## src/rtl/ram_frame_reader_if.sv

```systemverilog
// Bundles the frame reader's control, RAM read port and pixel stream signals.
// master = the reader itself, slave = whatever drives the RAM, start and pix_ready.
interface ram_frame_reader_if #(
   parameter int ADDR_W = 19,
   parameter int DATA_W = 8
);
   logic              start;
   logic [ADDR_W-1:0] ram_rdaddr;
   logic              ram_rden;
   logic [DATA_W-1:0] ram_q;
   logic [DATA_W-1:0] pix_data;
   logic              pix_valid;
   logic              pix_ready;
   logic [7:0]        pix_x;
   logic [6:0]        pix_y;
   logic              pix_sof;
   logic              pix_eol;
   logic              busy;
   logic              done;

   modport master (
      input  start, ram_q, pix_ready,
      output ram_rdaddr, ram_rden, pix_data, pix_valid, pix_x, pix_y,
             pix_sof, pix_eol, busy, done
   );

   modport slave (
      output start, ram_q, pix_ready,
      input  ram_rdaddr, ram_rden, pix_data, pix_valid, pix_x, pix_y,
             pix_sof, pix_eol, busy, done
   );
endinterface

```

## src/rtl/ram_frame_reader.sv

```systemverilog
// Streams a WIDTH x HEIGHT frame out of a 1-cycle-latency RAM in raster order.
// Optional macro FRAME_READER_LOOP_EN: read frames back-to-back forever instead of once per start.
module ram_frame_reader #(
   parameter int WIDTH     = 160,
   parameter int HEIGHT    = 120,
   parameter int ADDR_W    = 19,
   parameter int DATA_W    = 8,
   parameter int BASE_ADDR = 0
) (
   input logic                clk,
   input logic                reset,
   ram_frame_reader_if.master bus
);
   localparam int PIXELS = WIDTH * HEIGHT;
   localparam int CNT_W  = $clog2(PIXELS);

   typedef enum logic [1:0] {IDLE, READ, DRAIN, DONE} state_t;

   state_t            state;
   logic [CNT_W-1:0]  rd_cnt;
   logic [7:0]        rd_x;
   logic [6:0]        rd_y;
   logic              done_r;

   logic              inflight;
   logic [7:0]        inflight_x;
   logic [6:0]        inflight_y;

   logic [DATA_W-1:0] buf_data [2];
   logic [7:0]        buf_x    [2];
   logic [6:0]        buf_y    [2];
   logic              buf_sof  [2];
   logic              buf_eol  [2];
   logic              wr_ptr;
   logic              rd_ptr;
   logic [1:0]        count;

   logic              pop;
   logic              issue;
   logic              last_issue;
   logic              last_pop;
   logic [2:0]        occ_next;

   // A slot freed by this cycle's pop may be reused, so full-rate streaming
   // needs no bubble, yet a stalled consumer never overfills the two entries.
   assign pop        = (count != 2'd0) && bus.pix_ready;
   assign occ_next   = {1'b0, count} + {2'b00, inflight} - {2'b00, pop};
   assign issue      = (state == READ) && (occ_next < 3'd2);
   assign last_issue = issue && (rd_cnt == CNT_W'(PIXELS - 1));
   assign last_pop   = pop && buf_eol[rd_ptr] && (buf_y[rd_ptr] == 7'(HEIGHT - 1));

   assign bus.ram_rden   = issue;
   assign bus.ram_rdaddr = ADDR_W'(BASE_ADDR) + ADDR_W'(rd_cnt);
   assign bus.pix_valid  = (count != 2'd0);
   assign bus.pix_data   = buf_data[rd_ptr];
   assign bus.pix_x      = buf_x[rd_ptr];
   assign bus.pix_y      = buf_y[rd_ptr];
   assign bus.pix_sof    = buf_sof[rd_ptr];
   assign bus.pix_eol    = buf_eol[rd_ptr];
   assign bus.busy       = (state == READ) || (state == DRAIN);
   assign bus.done       = done_r;

   always_ff @(posedge clk or posedge reset) begin
      if (reset) begin
         state  <= IDLE;
         rd_cnt <= '0;
         rd_x   <= '0;
         rd_y   <= '0;
         done_r <= 1'b0;
      end else begin
`ifdef FRAME_READER_LOOP_EN
         done_r <= last_pop;
`endif
         case (state)
            IDLE, DONE: begin
               if (bus.start) begin
                  state  <= READ;
                  rd_cnt <= '0;
                  rd_x   <= '0;
                  rd_y   <= '0;
                  done_r <= 1'b0;
               end
            end
            READ: begin
               if (last_issue) begin
                  rd_cnt <= '0;
                  rd_x   <= '0;
                  rd_y   <= '0;
`ifndef FRAME_READER_LOOP_EN
                  state  <= DRAIN;
`endif
               end else if (issue) begin
                  rd_cnt <= rd_cnt + 1'b1;
                  if (rd_x == 8'(WIDTH - 1)) begin
                     rd_x <= '0;
                     rd_y <= rd_y + 1'b1;
                  end else begin
                     rd_x <= rd_x + 1'b1;
                  end
               end
            end
            DRAIN: begin
               if (last_pop) begin
                  state  <= DONE;
                  done_r <= 1'b1;
               end
            end
            default: state <= IDLE;
         endcase
      end
   end

   // The pixel coordinates travel with the read so the returning RAM word is
   // tagged without recomputing position from the buffer side.
   always_ff @(posedge clk or posedge reset) begin
      if (reset) begin
         inflight   <= 1'b0;
         inflight_x <= '0;
         inflight_y <= '0;
         wr_ptr     <= 1'b0;
         rd_ptr     <= 1'b0;
         count      <= 2'd0;
         for (int i = 0; i < 2; i++) begin
            buf_data[i] <= '0;
            buf_x[i]    <= '0;
            buf_y[i]    <= '0;
            buf_sof[i]  <= 1'b0;
            buf_eol[i]  <= 1'b0;
         end
      end else begin
         inflight <= issue;
         if (issue) begin
            inflight_x <= rd_x;
            inflight_y <= rd_y;
         end
         if (inflight) begin
            buf_data[wr_ptr] <= bus.ram_q;
            buf_x[wr_ptr]    <= inflight_x;
            buf_y[wr_ptr]    <= inflight_y;
            buf_sof[wr_ptr]  <= (inflight_x == 8'd0) && (inflight_y == 7'd0);
            buf_eol[wr_ptr]  <= (inflight_x == 8'(WIDTH - 1));
            wr_ptr           <= ~wr_ptr;
         end
         if (pop) begin
            rd_ptr <= ~rd_ptr;
         end
         count <= count + {1'b0, inflight} - {1'b0, pop};
      end
   end
endmodule
```

## src/flat_wrapper.sv

```systemverilog
// flat-port wrapper written by rule: the top's interface ports become plain ports
module ram_frame_reader_flat 
#(
   parameter int WIDTH     = 160,
   parameter int HEIGHT    = 120,
   parameter int ADDR_W    = 19,
   parameter int DATA_W    = 8,
   parameter int BASE_ADDR = 0
)
  (clk, reset, bus_start, bus_ram_q, bus_pix_ready, bus_ram_rdaddr, bus_ram_rden, bus_pix_data, bus_pix_valid, bus_pix_x, bus_pix_y, bus_pix_sof, bus_pix_eol, bus_busy, bus_done);
  ram_frame_reader_if #(.ADDR_W(ADDR_W), .DATA_W(DATA_W)) bus_i ();
  input logic clk;
  input logic reset;
  input wire logic [$bits(bus_i.start)-1:0] bus_start;
  input wire logic [$bits(bus_i.ram_q)-1:0] bus_ram_q;
  input wire logic [$bits(bus_i.pix_ready)-1:0] bus_pix_ready;
  output wire logic [$bits(bus_i.ram_rdaddr)-1:0] bus_ram_rdaddr;
  output wire logic [$bits(bus_i.ram_rden)-1:0] bus_ram_rden;
  output wire logic [$bits(bus_i.pix_data)-1:0] bus_pix_data;
  output wire logic [$bits(bus_i.pix_valid)-1:0] bus_pix_valid;
  output wire logic [$bits(bus_i.pix_x)-1:0] bus_pix_x;
  output wire logic [$bits(bus_i.pix_y)-1:0] bus_pix_y;
  output wire logic [$bits(bus_i.pix_sof)-1:0] bus_pix_sof;
  output wire logic [$bits(bus_i.pix_eol)-1:0] bus_pix_eol;
  output wire logic [$bits(bus_i.busy)-1:0] bus_busy;
  output wire logic [$bits(bus_i.done)-1:0] bus_done;
  assign bus_i.start = bus_start;
  assign bus_i.ram_q = bus_ram_q;
  assign bus_i.pix_ready = bus_pix_ready;
  assign bus_ram_rdaddr = bus_i.ram_rdaddr;
  assign bus_ram_rden = bus_i.ram_rden;
  assign bus_pix_data = bus_i.pix_data;
  assign bus_pix_valid = bus_i.pix_valid;
  assign bus_pix_x = bus_i.pix_x;
  assign bus_pix_y = bus_i.pix_y;
  assign bus_pix_sof = bus_i.pix_sof;
  assign bus_pix_eol = bus_i.pix_eol;
  assign bus_busy = bus_i.busy;
  assign bus_done = bus_i.done;
  ram_frame_reader #(.WIDTH(WIDTH), .HEIGHT(HEIGHT), .ADDR_W(ADDR_W), .DATA_W(DATA_W), .BASE_ADDR(BASE_ADDR)) u_core (.clk(clk), .reset(reset), .bus(bus_i));
endmodule
```

## config.mk

```make
export PLATFORM = asap7
export DESIGN_NAME = ram_frame_reader_flat
export DESIGN_NICKNAME = d
export VERILOG_FILES = /design/src/rtl/ram_frame_reader_if.sv /design/src/rtl/ram_frame_reader.sv /design/src/flat_wrapper.sv
export SDC_FILE = /design/constraint.sdc
export NUM_CORES = 1
export LEC_CHECK = 0
export ABC_AREA = 1
export BUFFER_PORTS_ARGS = -buffer_cell BUFx4_ASAP7_75t_R
export CORE_MARGIN = 1
export CORE_UTILIZATION = 55
export CORNER = BC
export CTS_BUF_LIST = BUFx8_ASAP7_75t_R
export DETAILED_ROUTE_END_ITERATION = 10
export GPL_TIMING_DRIVEN = 0
export HOLD_SLACK_MARGIN = 12.0
export PLACE_DENSITY = 0.76
export RECOVER_POWER = 25
export SKIP_LAST_GASP = 1
export SLEW_MARGIN = 20
export SYNTH_ARGS = -nofsm -noshare
export SYNTH_HDL_FRONTEND = slang
export SYNTH_SLANG_ARGS = --single-unit
export TNS_END_PERCENT = 5
```

## constraint.sdc

```tcl
# times in ps, capacitances in fF
create_clock -name clk -period 400 [get_ports clk]
set_clock_uncertainty 10 [all_clocks]
set_input_delay 120 -clock clk [delete_from_list [all_inputs] [get_ports clk]]
set_output_delay 120 -clock clk [all_outputs]
set_load 5 [all_outputs]
```

==> out/results.tsv <==
stage	metric	value	unit
worst_setup_path	Critical Path Source Type	primary input	
global_routing	vias in the first global route	5406	
worst_setup_path	crit end category	output pin	
layout	Register Area	39.05	um2
cts	Clock transition at path regs	14	ps
route	Top Metal Used	M5	
yosys	Yosys reg bits	103	
power	peak supply drop	4.448	mV
yosys	Synth cell types	31	
worst_setup_path	WP data required	270	ps
floorplan	CORE AREA	149.6	um2
cts	CTS H-Tree Depth	3	
worst_setup_path	max incr delay on CP	25	ps
cts	Clock Tree Buf Depth	2	
sta	final setup fails	0	
layout	share of cells above drive strength 1	20.89	%
yosys	sequential cell area fraction in the yosys report	46.56	%
route	Via Count	5843	
worst_setup_path	Crit path max-delay family	buffers and inverters	
power	PnR Total Power	0.001867	W
placement	routability congestion estimate	0.5577	
worst_setup_path	kind of critical path	primary input to output pin	
yosys	Syn Area/Cell	0.1377	um2
layout	footprint of the multi-input gates	38.16	um2
yosys	most frequent cell after synthesis	DFFASRHQNx1	
global_routing	gr usage total	9.738	%
route	ANT nets after route	0	
outcome	run status	finished clean	
yosys	post-synth top area cell	DFFASRHQNx1	
floorplan	area of the die	205.9	um2
floorplan	die width	14.35	um
cts	total CTS buffers	9	
sta	Worst Max-Slew Pin Slew	184.7	ps
route	Routed WL	1603	um
yosys	commonest cells in the netlist	DFFASRHQNx1, NOR2x1, AO21x1	
cts	CTS Root Cell	BUFx8	
yosys	post-synth top area share	46.56	%
route	1st-pass router iterations	6	
sta	slew margin rel.	42.29	%
sta	Max Slew Vio Count	0	
yosys	ranking of synthesized cells by area	DFFASRHQNx1, NOR2x1, AO21x1	
power	pwr/cell area	18780	mW/mm2
layout	Layout fillers	812	
yosys	Primary FF master, synth	DFFASRHQNx1	
yosys	Synth Cell Area	83.86	um2
cts	Resized Gates After CTS	0	
cts	Clock Latency Late Sink	43	ps
run	MaxCap Viol Count	0	
global_routing	first-pass GRT wire length	2628	um
yosys	Synth Instances	609	
cts	CTS tree	built	
sta	minimum clock period	379.4	ps
floorplan	Initial Utilization	56.06	%
cts	Post-CTS Hold Buffers	0	
sta	Fmax	2636	MHz
route	wl on M2	607	um
layout	area grow syn2layout	18.53	%
global_routing	largest net degree at the start of global routing	41	
route	1st-iter DRT viols	140	
hold_path	worst hold path type	register to register	
route	# DRC	0	
yosys	Synth warnings	1	
route	Via density	6.640	
floorplan	overall die height	14.35	um
placement	Port Buffers	55	
layout	ANT cells	0	
global_routing	Overflow after GRT	0	
sta	final worst path period share	94.85	%
route	M4 Wirelength	146	um
worst_setup_path	crit path cell chain	BUFx4, INVx1, AOI21x1, NAND2x1, AOI21x1, NOR2x2, NOR2x2, BUFx4	
floorplan	io pins	60	
route	wire length on M3	809	um
sta	endpoints failing hold	0	
sta	RSZ-0062 raised after global routing	false	
cts	CTS sink count	103	
yosys	Async S/R FF share, synth	100.0	%
floorplan	Cell Rows	45	
route	detailed-route wire length per cell	1.822	um
worst_setup_path	Worst Path Arrival	249	ps
power	Leak	47.75	nW
layout	fin nets	797	
worst_setup_path	Buf/Inv on CP	3	
placement	DP HPWL	1223	um
worst_setup_path	Slowest cell on crit path	BUFx4	
worst_setup_path	crit path max fanout	4	
sta	Final TNS setup	0	ps
-- power breakdown --
part	internal [W]	switching [W]	total [W]
combinational	0.000415	0.000640	0.00106
sequential	0.000463	0.0000824	0.000545
clock	0.000131	0.000136	0.000266
-- flip-flops by register name, summed over array words and instances, names as in the netlist --
register and cells:
u_core.buf_data 16, u_core.rd_x 8, u_core.wr_ptr 1, u_core.inflight_x 8, u_core.inflight_y 7, u_core.rd_cnt 15
u_core.rd_y 7, u_core.buf_sof 2, u_core.rd_ptr 1, u_core.inflight 1, u_core.buf_eol 2, u_core.bus.done 1
u_core.buf_y 14, u_core.state 2, u_core.count 2, u_core.buf_x 16
-- area by class of cell --
type                            instances  area share [%]
Timing Repair Buffer                   62           6.234
Tie cell                              107           4.708
Multi-Input combinational cell        381           38.38
Tap cell                               90           2.640
Inverter                               91           4.107
Clock inverter                          5          0.3813
Sequential cell                       103           39.28
Clock buffer                           11           1.936
Buffer                                 30           2.332
-- worst reg2reg max path, stage by stage (launching register included) --
cell	delay (ps)
DFFASRHQNx1	47
BUFx3	25
AND4x2	35
NOR2x2	14
NOR2x2	12
NOR2x2	13
BUFx3	27
AOI21x1	19
BUFx2	32
NOR2x1	17
AOI21x1	9
-- placed cells by master, fill, tap and decap left out, types with 5 or more instances in the layout --
| cell | instances |
|---|---|
| DFFASRHQNx1 | 103 |
| NAND3x1 | 10 |
| BUFx4 | 55 |
| TIEHIx1 | 103 |
| AOI21x1 | 26 |
| NAND2x1 | 31 |
| INVx2 | 6 |
| AND4x1 | 5 |
| OAI21x1 | 31 |
| NOR2x1 | 97 |
| AND3x1 | 29 |
| AND2x2 | 13 |
| XOR2x2 | 16 |
| OA21x2 | 11 |
| BUFx8 | 11 |
| NOR2x2 | 5 |
| AO21x1 | 93 |
| BUFx2 | 27 |
| BUFx3 | 9 |
| INVx1 | 85 |
-- layer usage --
layer,GRT usage (%),up-vias
M7,0,-
M6,0,0
M5,2.797,0
M4,1.637,59
M3,19.82,373
M2,23.33,3230
M1,-,2181
-- cell families after synthesis --
group           synth area share (%)
simple gates                   22.93
compound gates                 19.51
buf+inv                        7.841
flops                          46.56
xor+xnor                       3.060
other cells                   0.1043
-- repair_timing --
item / CTS / global route
pin swaps: 2 / 0
setup buffers: 2 / 3
gates cloned: 0 / 0
endpoints found under the setup margin: 1 / 1
-- path summary, 6_finish.rpt --
kind                                        from                end  slack, ps  cells after the start
max in group asynchronous                  reset  u_core.rd_cnt[14]        152                      3
worst max register to register   u_core.inflight     u_core.rd_y[0]        126                     10
worst max-delay path               bus_pix_ready       bus_ram_rden         21                      8
min in group asynchronous                  reset    u_core.buf_x[4]        114                      2
worst min-delay path            u_core.rd_cnt[5]   u_core.rd_cnt[5]         30                      1
worst min register to register  u_core.rd_cnt[5]   u_core.rd_cnt[5]         30                      1
-- metrics by stage --
step                area, um2  instances  util, %  setup slack, ps  hold slack, ps
CTS                     99.76        878    66.69            1.298           29.89
global placement        96.69        859    64.64           -38.60           29.17
detailed placement      97.37        861    65.09           -41.25           29.63
finish                  99.41        880    66.45            20.58           30.14
floorplan               88.46        714        -            19.12           27.92
global route            99.41        880    66.45            14.57           30.95
(Power assumes the default switching activity.)
